--- config.mk ---
export PLATFORM = ihp-sg13g2
export DESIGN_NAME = led_blink_scheduler
export DESIGN_NICKNAME = d
export VERILOG_FILES = /design/src/rtl/led_sched_pkg.sv /design/src/rtl/led_tick_gen.sv /design/src/rtl/led_blink_scheduler.sv
export SDC_FILE = /design/constraint.sdc
export NUM_CORES = 1
export LEC_CHECK = 0
export ABC_AREA = 1
export BUFFER_PORTS_ARGS = -buffer_cell sg13g2_buf_4
export CAP_MARGIN = 20
export CORE_MARGIN = 22
export CORE_UTILIZATION = 61
export CTS_CLUSTER_DIAMETER = 40
export CTS_CLUSTER_SIZE = 4
export DETAILED_ROUTE_END_ITERATION = 16
export PLACE_DENSITY_LB_ADDON = 0.08
export SETUP_SLACK_MARGIN = 0.3
export SLEW_MARGIN = 40
export SYNTH_ARGS = -nofsm -noshare
export SYNTH_HDL_FRONTEND = slang
export SYNTH_SLANG_ARGS = --single-unit
--- constraint.sdc ---
create_clock -name CLK -period 3.1 [get_ports CLK]
set_clock_uncertainty 0.05 [all_clocks]
set_input_delay 0.31 -clock CLK [delete_from_list [all_inputs] [get_ports CLK]]
set_output_delay 0.31 -clock CLK [all_outputs]
set_load 0.02 [all_outputs]
--- src/rtl/led_sched_pkg.sv ---
// Shared types and helpers for the LED blink scheduler: FSM states, default
// parameters and the lowest-index priority encoder used by the arbiter.
package led_sched_pkg;

   localparam int DEF_NUM_REQ  = 3;
   localparam int DEF_PAT_W    = 8;
   localparam int DEF_TICK_DIV = 1000000;
   localparam int DEF_REPEATS  = 1;

   // Widest request vector the encoder handles; callers zero-extend into it.
   localparam int MAX_REQ = 32;

   typedef enum logic [1:0] {
      IDLE = 2'd0,
      PLAY = 2'd1,
      FIN  = 2'd2
   } state_e;

   typedef struct packed {
      logic               any;
      logic [4:0]         idx;
      logic [MAX_REQ-1:0] onehot;
   } prio_t;

   function automatic prio_t prio_enc(input logic [MAX_REQ-1:0] req);
      prio_t r;
      r = '0;
      for (int i = MAX_REQ - 1; i >= 0; i--) begin
         if (req[i]) begin
            r.any       = 1'b1;
            r.idx       = 5'(i);
            r.onehot    = '0;
            r.onehot[i] = 1'b1;
         end
      end
      return r;
   endfunction

endpackage

--- src/rtl/led_tick_gen.sv ---
// Bit-period prescaler: counts 0..TICK_DIV-1 and flags the wrap cycle.
// clear_i holds the count at zero so a new pattern starts on a full bit.
module led_tick_gen #(
   parameter int TICK_DIV = 4
) (
   input  logic CLK,
   input  logic RST,
   input  logic clear_i,
   output logic tick_o
);

   localparam int TW = (TICK_DIV > 1) ? $clog2(TICK_DIV) : 1;
   localparam logic [TW-1:0] LAST = TW'(TICK_DIV - 1);

   logic [TW-1:0] cnt_q, cnt_d;

   always_comb begin
      cnt_d = cnt_q + 1'b1;
      if (clear_i || (cnt_q == LAST)) cnt_d = '0;
   end

   always_ff @(posedge CLK) begin
      if (RST) cnt_q <= '0;
      else     cnt_q <= cnt_d;
   end

   assign tick_o = !clear_i && (cnt_q == LAST);

endmodule

--- src/rtl/led_blink_scheduler.sv ---
// Shares one LED between NUM_REQ requesters; the granted pattern plays MSB-first
// REPEATS times, then DONE pulses. Define LED_SCHED_PREEMPT_EN for pre-emption.
module led_blink_scheduler
   import led_sched_pkg::*;
#(
   parameter int NUM_REQ  = DEF_NUM_REQ,
   parameter int PAT_W    = DEF_PAT_W,
   parameter int TICK_DIV = DEF_TICK_DIV,
   parameter int REPEATS  = DEF_REPEATS
) (
   input  logic                     CLK,
   input  logic                     RST,
   input  logic [NUM_REQ-1:0]       REQ,
   input  logic [NUM_REQ*PAT_W-1:0] PATTERN,
   output logic [NUM_REQ-1:0]       GRANT,
   output logic [NUM_REQ-1:0]       DONE,
   output logic                     BUSY,
   output logic                     LED
);

   localparam int BW = $clog2(PAT_W + 1);
   localparam int RW = $clog2(REPEATS + 1);
   localparam logic [BW-1:0] BIT_LAST = BW'(PAT_W - 1);
   localparam logic [RW-1:0] REP_LAST = RW'(REPEATS - 1);

   state_e             state_q;
   logic [NUM_REQ-1:0] grant_q, done_q;
   logic               busy_q, led_q;
   logic [PAT_W-1:0]   pat_q, sh_q;
   logic [BW-1:0]      bit_q;
   logic [RW-1:0]      rep_q;

   logic               tick, tick_clr, owner_req, preempt;
   prio_t              arb;
   logic [PAT_W-1:0]   pat_arb;
   logic               unused_arb;

   always_comb arb = prio_enc(MAX_REQ'(REQ));
   assign unused_arb = ^arb;

   always_comb begin
      pat_arb = '0;
      for (int i = 0; i < NUM_REQ; i++)
         if (arb.onehot[i]) pat_arb = PATTERN[i*PAT_W +: PAT_W];
   end

   assign owner_req = |(REQ & grant_q);

`ifdef LED_SCHED_PREEMPT_EN
   prio_t              pre;
   logic [PAT_W-1:0]   pat_pre;
   logic               unused_pre;

   // grant_q - 1 turns the one-hot owner into a mask of higher-priority requesters.
   always_comb pre = prio_enc(MAX_REQ'(REQ & (grant_q - 1'b1)));
   assign unused_pre = ^pre;

   always_comb begin
      pat_pre = '0;
      for (int i = 0; i < NUM_REQ; i++)
         if (pre.onehot[i]) pat_pre = PATTERN[i*PAT_W +: PAT_W];
   end

   assign preempt = (state_q == PLAY) && owner_req && pre.any;
`else
   assign preempt = 1'b0;
`endif

   assign tick_clr = (state_q != PLAY) || !owner_req || preempt;

   led_tick_gen #(.TICK_DIV(TICK_DIV)) u_tick (
      .CLK    (CLK),
      .RST    (RST),
      .clear_i(tick_clr),
      .tick_o (tick)
   );

   always_ff @(posedge CLK) begin
      if (RST) begin
         state_q <= IDLE;
         grant_q <= '0;
         done_q  <= '0;
         busy_q  <= 1'b0;
         led_q   <= 1'b0;
         pat_q   <= '0;
         sh_q    <= '0;
         bit_q   <= '0;
         rep_q   <= '0;
      end else begin
         done_q <= '0;
         case (state_q)
            IDLE: begin
               if (arb.any) begin
                  state_q <= PLAY;
                  grant_q <= arb.onehot[NUM_REQ-1:0];
                  busy_q  <= 1'b1;
                  pat_q   <= pat_arb;
                  sh_q    <= pat_arb;
                  led_q   <= pat_arb[PAT_W-1];
                  bit_q   <= '0;
                  rep_q   <= '0;
               end
            end
            PLAY: begin
               if (!owner_req) begin
                  state_q <= IDLE;
                  grant_q <= '0;
                  busy_q  <= 1'b0;
                  led_q   <= 1'b0;
                  bit_q   <= '0;
                  rep_q   <= '0;
               end
`ifdef LED_SCHED_PREEMPT_EN
               else if (preempt) begin
                  grant_q <= pre.onehot[NUM_REQ-1:0];
                  pat_q   <= pat_pre;
                  sh_q    <= pat_pre;
                  led_q   <= pat_pre[PAT_W-1];
                  bit_q   <= '0;
                  rep_q   <= '0;
               end
`endif
               else if (tick) begin
                  if (bit_q == BIT_LAST) begin
                     bit_q <= '0;
                     if (rep_q == REP_LAST) begin
                        state_q <= FIN;
                        done_q  <= grant_q;
                        led_q   <= 1'b0;
                     end else begin
                        rep_q <= rep_q + 1'b1;
                        sh_q  <= pat_q;
                        led_q <= pat_q[PAT_W-1];
                     end
                  end else begin
                     bit_q <= bit_q + 1'b1;
                     sh_q  <= {sh_q[PAT_W-2:0], sh_q[PAT_W-1]};
                     led_q <= sh_q[PAT_W-2];
                  end
               end
            end
            FIN: begin
               state_q <= IDLE;
               grant_q <= '0;
               busy_q  <= 1'b0;
               rep_q   <= '0;
            end
            default: begin
               state_q <= IDLE;
               grant_q <= '0;
               busy_q  <= 1'b0;
               led_q   <= 1'b0;
            end
         endcase
      end
   end

   assign GRANT = grant_q;
   assign DONE  = done_q;
   assign BUSY  = busy_q;
   assign LED   = led_q;

endmodule

==> results of run 1 <==
[final cells by class]
cell class	count	share of cell area [%]
sequential	49	43.94
multi-input combinational	191	31.38
timing repair buffer	48	11.16
tie	49	6.509
inverter	39	3.919
clock buffer	9	2.391
clock inverter	7	0.6974
[flip-flops by register name, indices dropped and copies added (netlist names)]
signal	cells
state_q	2
pat_q	7
DONE	3
u_tick.cnt_q	20
sh_q	8
bit_q	4
GRANT	3
BUSY	1
LED	1
[cells in the final DEF, fill, tap and decap left out]
cell	instances
nor2_1	55
dfrbpq_1	49
tiehi	49
inv_1	45
buf_4	45
a21oi_1	24
nand2_1	20
o21ai_1	19
nor3_1	17
nor2b_1	14
a221oi_1	12
buf_1	12
nand3_1	9
a22oi_1	7
nor3_2	3
nor4_1	2
nor2_2	2
nand2b_1	2
nand3b_1	2
nand2_2	1
inv_2	1
nand4_1	1
and2_1	1
[metal layers]
metal	global-route usage (%)	vias up	routed length, um
Metal1	-	1150	-
Metal2	19.28	941	4396
Metal3	10.18	50	3215
Metal4	0.1169	0	256
Metal5	0	-	0
[Yosys cell counts]
cell type  instances
nor4_1             2
buf_2              2
nor2_2             2
tiehi              1
and2_1             1
buf_1              5
a22oi_1            7
nor3_1            17
nand2b_1           2
nand3b_1           2
a21oi_1           24
inv_2              1
nand3_1            9
nand2_2            1
dfrbpq_1          49
nor2_1            55
nor3_2             3
nand4_1            1
a221oi_1          12
o21ai_1           19
nor2b_1           14
nand2_1           20
inv_1             38
[through the flow]
step | hold slack (ns) | cells | worst slack, ns | util [%] | total power, mW
after global placement | 0.2170 | 376 | 1.398 | 75.36 | 0.9940
after detailed placement | 0.2187 | 376 | 1.374 | 75.36 | 0.9973
after CTS | 0.2328 | 392 | 1.416 | 77.76 | 1.246
after floorplan | 0.2040 | 335 | 1.698 | - | 0.9557
final | 0.2274 | 392 | 1.411 | 77.76 | 1.241
after global routing | 0.2271 | 392 | 1.176 | 77.76 | 1.280
[worst register-to-register path: cells and delay by family, from the launching register on]
family	cells	stage delay, ns
buffers and inverters	2	0.24
AOI/OAI and AO/OA	1	0.05
and+or+nand+nor	10	1.02
DFF	1	0.21
[cell families after synthesis]
family,synth area share (%)
flip-flops,54.67
AO/OA/AOI/OAI,14.58
AND/OR/NAND/NOR,24.46
buffers and inverters,6.116
other,0.1653
[report_power, final]
group,internal [mW],total (mW),switching [mW]
Combinational,0.0422,0.0969,0.0546
Clock,0.114,0.253,0.139
Sequential,0.882,0.892,0.00992
[worst paths after layout]
path                              startpoint               endpoint  slack (ns)  cells past startpoint
hold reg to reg        bit_q[3]$_SDFFE_PP0P_  bit_q[3]$_SDFFE_PP0P_        0.23                      2
hold / removal         bit_q[3]$_SDFFE_PP0P_  bit_q[3]$_SDFFE_PP0P_        0.23                      2
setup reg to reg  u_tick.cnt_q[0]$_SDFF_PP0_   sh_q[1]$_SDFFE_PP0P_        1.41                     13
setup / recovery  u_tick.cnt_q[0]$_SDFF_PP0_   sh_q[1]$_SDFFE_PP0P_        1.41                     13
==> results by group, run 1 <==
Clocking
  – Number of H-tree levels: 3
  – Setup repair bufs after CTS: 0
  – CTS root buffer: buf_4
  – Hold_buf cts: 0
  – Clk Latency, worst-skew pair: 0.23 ns
  – Post-CTS sizing: 0
  – Num CTS Buffers: 9
  – CTS Sinks: 49
  – Max clock buf depth: 2
  – CTS tree: done
  – Clock-pin slew on the worst setup and hold paths: 0.05 ns

Placement
  – Placed Area: 5294 um2
  – Port Buf Inserts: 36
  – HPWL after DPL: 6.354 mm
  – RePlAce Congestion: 0.5160

Global route
  – Pin count of the biggest net entering global routing: 9
  – Total track usage: 7.094%
  – Vias in the first global route: 2215
  – First-pass GRT wire length: 12.87 mm
  – GR Overflow Total: 0
  – Initial antenna violation count: 0

Worst setup path
  – Crit path buffers/inverters: 2
  – CP max stage delay: 0.21 ns
  – Critical Path RT: 3.16 ns
  – Crit Path Class: flip-flop to flip-flop
  – Most common cell type on the critical path: nand2_1
  – CP Launch Type: flip-flop
  – Crit-path max FO: 8
  – Crit end category: flip-flop
  – CP cell instances: nand2_2, nor3_2, nand2_1, nor2b_1, nand2_1, inv_1, nand2_1, nand2_1, nand2_1, buf_1, nor2_1, a21oi_1, nor2_1
  – Worst endpoint data arrival time: 1.75 ns
  – Slowest cell on crit path: dfrbpq_1
  – Delay-heaviest family, CP: simple AND/OR/NAND/NOR gates

Final layout
  – Reg area: 2400 um2
  – Final nets: 416
  – Area of the multi-input gates: 1715 um2
  – Filler Cell Count: 291
  – Fin area: 5463 um2
  – Antenna fix cells: 0
  – Layout area overhead: 24.42%
  – Fraction of layout cells with a size suffix above 1: 13.27%

Synth
  – Yosys cell types: 23
  – Synth warn: 1
  – Cell Area, Synth: 4391 um2
  – #FFs+latches synth: 49
  – Syn_area_per_cell: 15.30 um2
  – Syn Inst Count: 287
  – Dominant cell type by area after synthesis: dfrbpq_1
  – Area share of the largest cell type after synthesis: 54.67%
  – Leading post-synthesis cells by cell area: dfrbpq_1 55%, nor2_1 9.1%, a21oi_1 5.0%
  – Seq/Total Area, Yosys: 54.67%

Die
  – Initial Util: 62.50%
  – Width of the die: 128.8 um
  – Tap cells: 0
  – Row Count: 22
  – Die area: 16600 um2
  – # IOs: 37
  – Die H: 128.8 um
  – Core outline area: 7025 um2

Pwr
  – PwrDens: 227.2 nW/um2
  – Leak: 128.4 nW
  – Peak VDD IR: 1.730 mV

Timing
  – Fmax: 0.5920 GHz
  – Count of pins over their slew limit: 0
  – Min Tclk post-route: 1.689 ns
  – Ratio of final minimum period to clock period: 54.49%
  – Count of final setup violators: 0
  – Final Hold Fails: 0
  – Rel. slew slack: 86.76%
  – Max-fanout violation count: 0
  – Total Neg Setup Slack: 0 ns
  – Worst slew pin tran: 0.3321 ns
  – RSZ-0062 raised after global routing: no

Route
  – DRT Pass-1 Iters: 4
  – Antenna Nets Post-Route: 0
  – WL per Instance: 20.07 um
  – Vias: 2141
  – Drt via density: 5.462
  – Remaining DRCs: 0
  – Iteration-0 DRC Markers: 103
  – Detailed-route wire length: 7.868 mm

Flow run
  – # Max-Cap Violations: 0

Status
  – Status: finished clean

Min path
  – Hold Path Class: flip-flop to flip-flop
(Power assumes the default switching activity.)
==> inputs of run 2 (changes only) <==
--- a/config.mk
+++ b/config.mk
@@ -5,11 +5,11 @@
 export SDC_FILE = /design/constraint.sdc
 export NUM_CORES = 1
 export LEC_CHECK = 0
-export ABC_AREA = 1
+export ABC_AREA = 0
 export BUFFER_PORTS_ARGS = -buffer_cell sg13g2_buf_4
 export CAP_MARGIN = 20
 export CORE_MARGIN = 22
-export CORE_UTILIZATION = 61
+export CORE_UTILIZATION = 53
 export CTS_CLUSTER_DIAMETER = 40
 export CTS_CLUSTER_SIZE = 4
 export DETAILED_ROUTE_END_ITERATION = 16
==> constraint.sdc (replaced) <==
create_clock -name CLK -period 1.5 [get_ports CLK]
set_clock_uncertainty 0.05 [all_clocks]
set_input_delay 0.15 -clock CLK [delete_from_list [all_inputs] [get_ports CLK]]
set_output_delay 0.15 -clock CLK [all_outputs]
set_load 0.02 [all_outputs]
==> run 2 against run 1 <==
Compared with the run above:
- area after synthesis up 16%
- worst hold slack worse by 0.19 ns
- first-iteration DRC count up 26%
- global-route usage down 0.48 points
- power up 120%
- register-to-register slack worse by 1.3 ns
- sequential cell count up 1
- clock power up 110%
- via count up 16%
- critical path depth down 4
- highest routed layer is now Metal5
==> results by group, run 2 <==
Status
  – Status: finished clean (unchanged)

Worst setup path
  – Crit Path Class: flip-flop to flip-flop (unchanged)
  – Crit end category: flip-flop (unchanged)
  – Crit-path max FO: 3 (was 8)
  – CP max stage delay: 0.25 ns (was 0.21 ns)
  – CP startpoint: u_tick.cnt_q[6]$_SDFF_PP0_ (was u_tick.cnt_q[0]$_SDFF_PP0_)
  – Slowest cell on crit path: or4_2 (was dfrbpq_1)
  – Origin of the critical flop-to-flop path: u_tick.cnt_q[6]$_SDFF_PP0_ (was u_tick.cnt_q[0]$_SDFF_PP0_)
  – CP Launch Type: flip-flop (unchanged)
  – CP cell instances: or4_2, nor4_2, buf_2, buf_1, buf_2, a21oi_2, buf_2, o21ai_1, a21oi_1 (was nand2_2, nor3_2, nand2_1, nor2b_1, nand2_1, inv_1, nand2_1, nand2_1, nand2_1, buf_1, nor2_1, a21oi_1, nor2_1)
  – Critical Path RT: 1.57 ns (was 3.16 ns)
  – Most common cell type on the critical path: buf_2 (was nand2_1)
  – Worst endpoint data arrival time: 1.44 ns (was 1.75 ns)

Synth
  – Top-count cell post-synth: dfrbpq_1 (was nor2_1)
  – Top cells by count, synth: 50 x dfrbpq_1, 30 x nand2_1, 30 x nor2_1 (was 55 x nor2_1, 49 x dfrbpq_1, 38 x inv_1)
  – Seq/Total Area, Yosys: 48.10% (was 54.67%)
  – Synth warn: 1 (unchanged)
  – Syn Inst Count: 318 (was 287)
  – Yosys cell types: 32 (was 23)
  – #FFs+latches synth: 50 (was 49)
  – Post-synth top flop: dfrbpq_1 (unchanged)
  – Syn_area_per_cell: 16.02 um2 (was 15.30 um2)
  – Dominant cell type by area after synthesis: dfrbpq_1 (unchanged)
  – Area share of the largest cell type after synthesis: 48.10% (was 54.67%)
  – Cell Area, Synth: 5093 um2 (was 4391 um2)
  – Leading post-synthesis cells by cell area: dfrbpq_1 48%, nand3_1 4.8%, a21oi_1 4.6% (was dfrbpq_1 55%, nor2_1 9.1%, a21oi_1 5.0%)

Final layout
  – Top reg by flops: u_tick.cnt_q (unchanged)
  – Max reg flops: 20 (unchanged)
  – Final nets: 483 (was 416)
  – Commonest cells after routing, fill and taps aside: 50 x tiehi, 46 x buf_4, 43 x dfrbpq_1 (was 55 x nor2_1, 49 x dfrbpq_1, 49 x tiehi)
  – Layout area overhead: 29.36% (was 24.42%)
  – Antenna fix cells: 0 (unchanged)
  – Commonest non-fill, non-tap cell in the layout: tiehi (was nor2_1)
  – Fraction of layout cells with a size suffix above 1: 22.05% (was 13.27%)
  – Largest regs: u_tick.cnt_q x20, pat_q x8, sh_q x8 (was u_tick.cnt_q x20, sh_q x8, pat_q x7)

Placement
  – Port Buf Inserts: 36 (unchanged)
  – HPWL after DPL: 7.071 mm (was 6.354 mm)
  – RePlAce Congestion: 0.5556 (was 0.5160)

Min path
  – Hold Path Class: input pin to flip-flop (was flip-flop to flip-flop)
  – Hold Crit Start: RST (was bit_q[3]$_SDFFE_PP0P_)

Clocking
  – Clock-pin slew on the worst setup and hold paths: 0.05 ns (about the same)
  – CTS tree: done (unchanged)
  – Max clock buf depth: 2 (unchanged)
  – Clk Latency, worst-skew pair: 0.23 ns (about the same)
  – Number of H-tree levels: 3 (unchanged)
  – CTS root buffer: buf_4 (unchanged)
  – CTS Sinks: 50 (was 49)
  – Num CTS Buffers: 9 (unchanged)
  – Hold_buf cts: 0 (unchanged)

Timing
  – Ratio of final minimum period to clock period: 91.64% (was 54.49%)
  – Min Tclk post-route: 1.375 ns (was 1.689 ns)
  – Rel. slew slack: 89.94% (was 86.76%)
  – Final Hold Fails: 0 (unchanged)
  – Count of final setup violators: 0 (unchanged)
  – Fmax: 0.7275 GHz (was 0.5920 GHz)
  – RSZ-0062 raised after global routing: yes (was no)
  – Total Neg Setup Slack: 0 ns (unchanged)
  – Worst slew pin tran: 0.2522 ns (was 0.3321 ns)
  – Count of pins over their slew limit: 0 (unchanged)
  – Max-fanout violation count: 0 (unchanged)

Global route
  – GR Overflow Total: 0 (unchanged)
  – First-pass GRT wire length: 14.90 mm (was 12.87 mm)
  – Metal4 GRT Util: 0% (was 0.1169%)
  – Metal2 Track Usage GR: 15.47% (was 19.28%)
  – Total track usage: 6.619% (was 7.094%)
  – Initial antenna violation count: 0 (unchanged)
  – Vias in the first global route: 2575 (was 2215)
  – Metal3 GRT Util: 11.46% (was 10.18%)
  – Pin count of the biggest net entering global routing: 9 (unchanged)
  – GRT Max-Usage Layer: Metal2 (unchanged)

Die
  – Tap cells: 0 (unchanged)
  – Die H: 142.0 um (was 128.8 um)
  – # IOs: 37 (unchanged)
  – Initial Util: 55.04% (was 62.50%)
  – Core outline area: 9253 um2 (was 7025 um2)
  – Die area: 20170 um2 (was 16600 um2)
  – Row Count: 25 (was 22)
  – Width of the die: 142.0 um (was 128.8 um)

Pwr
  – PnR Total Power: 2.699 mW (was 1.241 mW)
  – PwrDens: 409.7 nW/um2 (was 227.2 nW/um2)
  – Leak: 200.2 nW (was 128.4 nW)
  – Peak VDD IR: 2.801 mV (was 1.730 mV)

Route
  – Vias: 2490 (was 2141)
  – Drt via density: 5.437 (was 5.462)
  – WL per Instance: 20.96 um (was 20.07 um)
  – Antenna Nets Post-Route: 0 (unchanged)
  – DRT Pass-1 Iters: 4 (unchanged)
  – Detailed-route wire length: 9.598 mm (was 7.868 mm)
  – Remaining DRCs: 0 (unchanged)
  – Iteration-0 DRC Markers: 130 (was 103)

Flow run
  – # Max-Cap Violations: 0 (unchanged)
==> run 2: power breakdown <==
group          switching, mW  internal (mW)
sequential            0.0225           1.87
combinational          0.132          0.144
clock                  0.300          0.233
==> run 2: path summary, 6_finish.rpt <==
kind,slack [ns],endpoint,cells after the start
worst max-delay path,0.13,bit_q[0]$_SDFFE_PP0P_,9
worst max register to register,0.13,bit_q[0]$_SDFFE_PP0P_,9
worst min-delay path,0.04,pat_q[7]$_SDFFE_PP0P_,2
worst min register to register,0.24,u_tick.cnt_q[0]$_SDFF_PP0_,1
==> run 2: layout make-up <==
| cell class | instances | area (um2) |
|---|---|---|
| multi-input combinational | 238 | 2518 |
| tie | 50 | 362.9 |
| timing repair buffer | 93 | 1016 |
| inverter | 12 | 65.32 |
| clock inverter | 6 | 32.66 |
| clock buffer | 9 | 130.6 |
| sequential | 50 | 2462 |
| fill | 442 | 2665 |
==> run 2: worst max-delay path: cells and delay by family (launching register included) <==
kind / cells / cell delay (ns)
AO/OA/AOI/OAI: 3 / 0.23
AND/OR/NAND/NOR: 2 / 0.42
flip-flops: 1 / 0.20
buffers and inverters: 4 / 0.36
==> run 2: kinds of logic (layout without fill, tap and decap cells) <==
group	Yosys count	count (layout)	share of synthesized area, %
buf+inv	29	120	4.240
flops	50	50	48.10
xor+xnor	19	19	5.415
compound gates	54	54	10.29
simple gates	155	155	28.25
other cells	1	50	0.1425
mux	10	10	3.563
==> run 2: metal layers <==
layer   part of all wire (%)  wire length [um]  up-vias
Metal3                    48              4615       45
Metal1                     -                 -     1360
Metal4                   2.8               267        3
Metal2                    49              4709     1082
Metal5                 0.063                 6        -
==> run 2: repair_timing <==
action,CTS,global route
gates cloned,0,0
pin swaps,14,24
endpoints found under the setup margin,35,38
gates resized for setup,22,24
setup buffers,20,14
==> run 2: through the flow <==
stage	area [um2]	utilization (%)	std cells	setup WS [ns]	hold WS (ns)
3_5_place_dp	5991	64.75	409	0.05934	0.2431
3_3_place_gp	5991	64.75	409	0.1141	0.2365
4_1_cts	6394	69.10	444	0.1672	0.03365
5_1_grt	6588	71.20	458	0.07425	0.02122
2_1_floorplan	5450	-	367	0.2591	0.2281
6_report	6588	71.20	458	0.1254	0.03751
==> inputs of run 3 (changes only) <==
--- a/config.mk
+++ b/config.mk
@@ -6,7 +6,7 @@
 export NUM_CORES = 1
 export LEC_CHECK = 0
 export ABC_AREA = 0
-export BUFFER_PORTS_ARGS = -buffer_cell sg13g2_buf_4
+export BUFFER_PORTS_ARGS = -buffer_cell sg13g2_buf_2
 export CAP_MARGIN = 20
 export CORE_MARGIN = 22
 export CORE_UTILIZATION = 53
==> run 3 against run 2 <==
Compared with the run above:
- combinational power is 5% lower
- wire length is 3.6% lower
- via count is 4.1% lower
- utilization is 2.6 points lower
- sequential cell count stayed put
- global-route usage is 0.26 points lower
- die area stayed put
- setup slack better by 0.032 ns
- sequential share of layout area is 1.6 points higher
- maximum frequency is 2.4% higher
- critical path depth stayed put
- critical endpoint is now u_tick.cnt_q[16]$_SDFF_PP0_
- largest power group unchanged
==> results by group, run 3 (synthesis gave the netlist of run 2 again) <==
Status
  – Status: finished clean (unchanged)

Final layout
  – Antenna fix cells: 0 (unchanged)
  – Commonest non-fill, non-tap cell in the layout: tiehi (unchanged)
  – Max reg flops: 20 (unchanged)
  – Final nets: 474 (was 483)
  – Fraction of layout cells with a size suffix above 1: 22.67% (was 22.05%)
  – Largest regs: u_tick.cnt_q x20, pat_q x8, sh_q x8 (unchanged)
  – Top reg by flops: u_tick.cnt_q (unchanged)
  – Layout area overhead: 24.55% (was 29.36%)
  – Commonest cells after routing, fill and taps aside: 50 x tiehi, 47 x buf_2, 36 x dfrbpq_1 (was 50 x tiehi, 46 x buf_4, 43 x dfrbpq_1)

Timing
  – Fmax: 0.7449 GHz (was 0.7275 GHz)
  – Count of final setup violators: 0 (unchanged)
  – Final Hold Fails: 0 (unchanged)
  – RSZ-0062 raised after global routing: yes (unchanged)
  – Worst slew pin tran: 0.2639 ns (was 0.2522 ns)
  – Rel. slew slack: 89.48% (was 89.94%)
  – Min Tclk post-route: 1.342 ns (was 1.375 ns)
  – Ratio of final minimum period to clock period: 89.49% (was 91.64%)
  – Max-fanout violation count: 0 (unchanged)
  – Count of pins over their slew limit: 0 (unchanged)
  – Total Neg Setup Slack: 0 ns (unchanged)

Die
  – Die H: 142.0 um (unchanged)
  – Die area: 20170 um2 (unchanged)
  – Tap cells: 0 (unchanged)
  – Core outline area: 9253 um2 (unchanged)
  – # IOs: 37 (unchanged)
  – Row Count: 25 (unchanged)
  – Initial Util: 55.04% (unchanged)
  – Width of the die: 142.0 um (unchanged)

Route
  – Remaining DRCs: 0 (unchanged)
  – DRT Pass-1 Iters: 4 (unchanged)
  – Iteration-0 DRC Markers: 174 (was 130)
  – Drt via density: 5.309 (was 5.437)
  – Detailed-route wire length: 9.249 mm (was 9.598 mm)
  – Antenna Nets Post-Route: 0 (unchanged)
  – Vias: 2389 (was 2490)
  – WL per Instance: 20.55 um (was 20.96 um)

Worst setup path
  – Critical Path RT: 1.56 ns (was 1.57 ns)
  – Crit end category: flip-flop (unchanged)
  – Worst endpoint data arrival time: 1.41 ns (was 1.44 ns)
  – CP Launch Type: flip-flop (unchanged)
  – Worst reg-to-reg path cell count: 9 (unchanged)
  – Crit-path max FO: 6 (was 3)
  – Crit Path Class: flip-flop to flip-flop (unchanged)

Clocking
  – Num CTS Buffers: 9 (unchanged)
  – CTS Sinks: 50 (unchanged)
  – Number of H-tree levels: 3 (unchanged)
  – Clk Latency, worst-skew pair: 0.24 ns (was 0.23 ns)
  – Max clock buf depth: 2 (unchanged)
  – Clock-pin slew on the worst setup and hold paths: 0.05 ns (about the same)
  – CTS root buffer: buf_4 (unchanged)
  – CTS tree: done (unchanged)

Pwr
  – PnR Total Power: 2.696 mW (was 2.699 mW)
  – Leak: 207.0 nW (was 200.2 nW)
  – Peak VDD IR: 4.255 mV (was 2.801 mV)
  – PwrDens: 425.1 nW/um2 (was 409.7 nW/um2)

Min path
  – Hold Crit Depth: 2 (unchanged)
  – Hold Path Class: input pin to flip-flop (unchanged)

Placement
  – Port Buf Inserts: 36 (unchanged)
  – HPWL after DPL: 6.889 mm (was 7.071 mm)
  – RePlAce Congestion: 0.5511 (was 0.5556)

Global route
  – Total track usage: 6.354% (was 6.619%)
  – Pin count of the biggest net entering global routing: 9 (unchanged)
  – First-pass GRT wire length: 14.12 mm (was 14.90 mm)
  – GR Overflow Total: 0 (unchanged)
  – Vias in the first global route: 2418 (was 2575)
  – Initial antenna violation count: 0 (unchanged)

Flow run
  – # Max-Cap Violations: 0 (unchanged)
run 3: cell count changes in the layout (fill, tap and decap cells not counted), sizes merged:
cell / change
buf: -8
run 3: path summary, 6_finish.rpt:
| kind | end | slack [ns] | from |
|---|---|---|---|
| setup / recovery | u_tick.cnt_q[16]$_SDFF_PP0_ | 0.16 | u_tick.cnt_q[3]$_SDFF_PP0_ |
| hold / removal | pat_q[7]$_SDFFE_PP0P_ | 0.04 | RST |
| setup reg to reg | u_tick.cnt_q[16]$_SDFF_PP0_ | 0.16 | u_tick.cnt_q[3]$_SDFF_PP0_ |
| hold reg to reg | u_tick.cnt_q[0]$_SDFF_PP0_ | 0.22 | u_tick.cnt_q[0]$_SDFF_PP0_ |
run 3: routing by layer:
layer | track usage, % | vias up | wire [um]
Metal5 | 0 | - | 0
Metal4 | 0.02354 | 0 | 181
Metal3 | 10.93 | 38 | 4312
Metal2 | 14.92 | 1009 | 4755
Metal1 | - | 1342 | -
run 3: stage by stage:
step	cell area, um2	cells	hold WS [ns]	worst slack (ns)	utilization, %
floorplan	5450	367	0.2281	0.2591	-
global placement	5824	413	0.2397	0.1428	62.94
detailed placement	5824	413	0.2438	0.09500	62.94
CTS	6207	443	0.03184	0.1625	67.08
global route	6343	450	0.01744	0.05460	68.55
finish	6343	450	0.03615	0.1576	68.55
run 3: area by class of cell:
class	instances	area, um2
clock buffers	10	137.9
clock inverters	6	32.66
fillers	485	2910
inverters	12	65.32
multi-input cells	238	2509
flip-flops and latches	50	2475
tie cells	50	362.9
repair buffers	84	760.2
run 3: where the power goes:
part | switching, mW | internal (mW)
combinational | 0.136 | 0.128
clock | 0.303 | 0.241
sequential | 0.0215 | 1.87
total | 0.460 | 2.24
run 3: worst max-delay path, stage by stage, from the launching register on:
cell and delay (ns):
dfrbpq_2 0.20, nand4_1 0.11, buf_2 0.11, buf_2 0.12, nor4_2 0.16, buf_2 0.13, buf_1 0.08, nand2_1 0.08
xor2_1 0.13, nor2_1 0.06
run 3: repair_timing:
item,CTS,global route
endpoints found under the hold margin,0,0
endpoints found under the setup margin,38,38
hold buffers,0,0
pin swaps,16,21
resized for setup,25,25
setup buffers,14,7
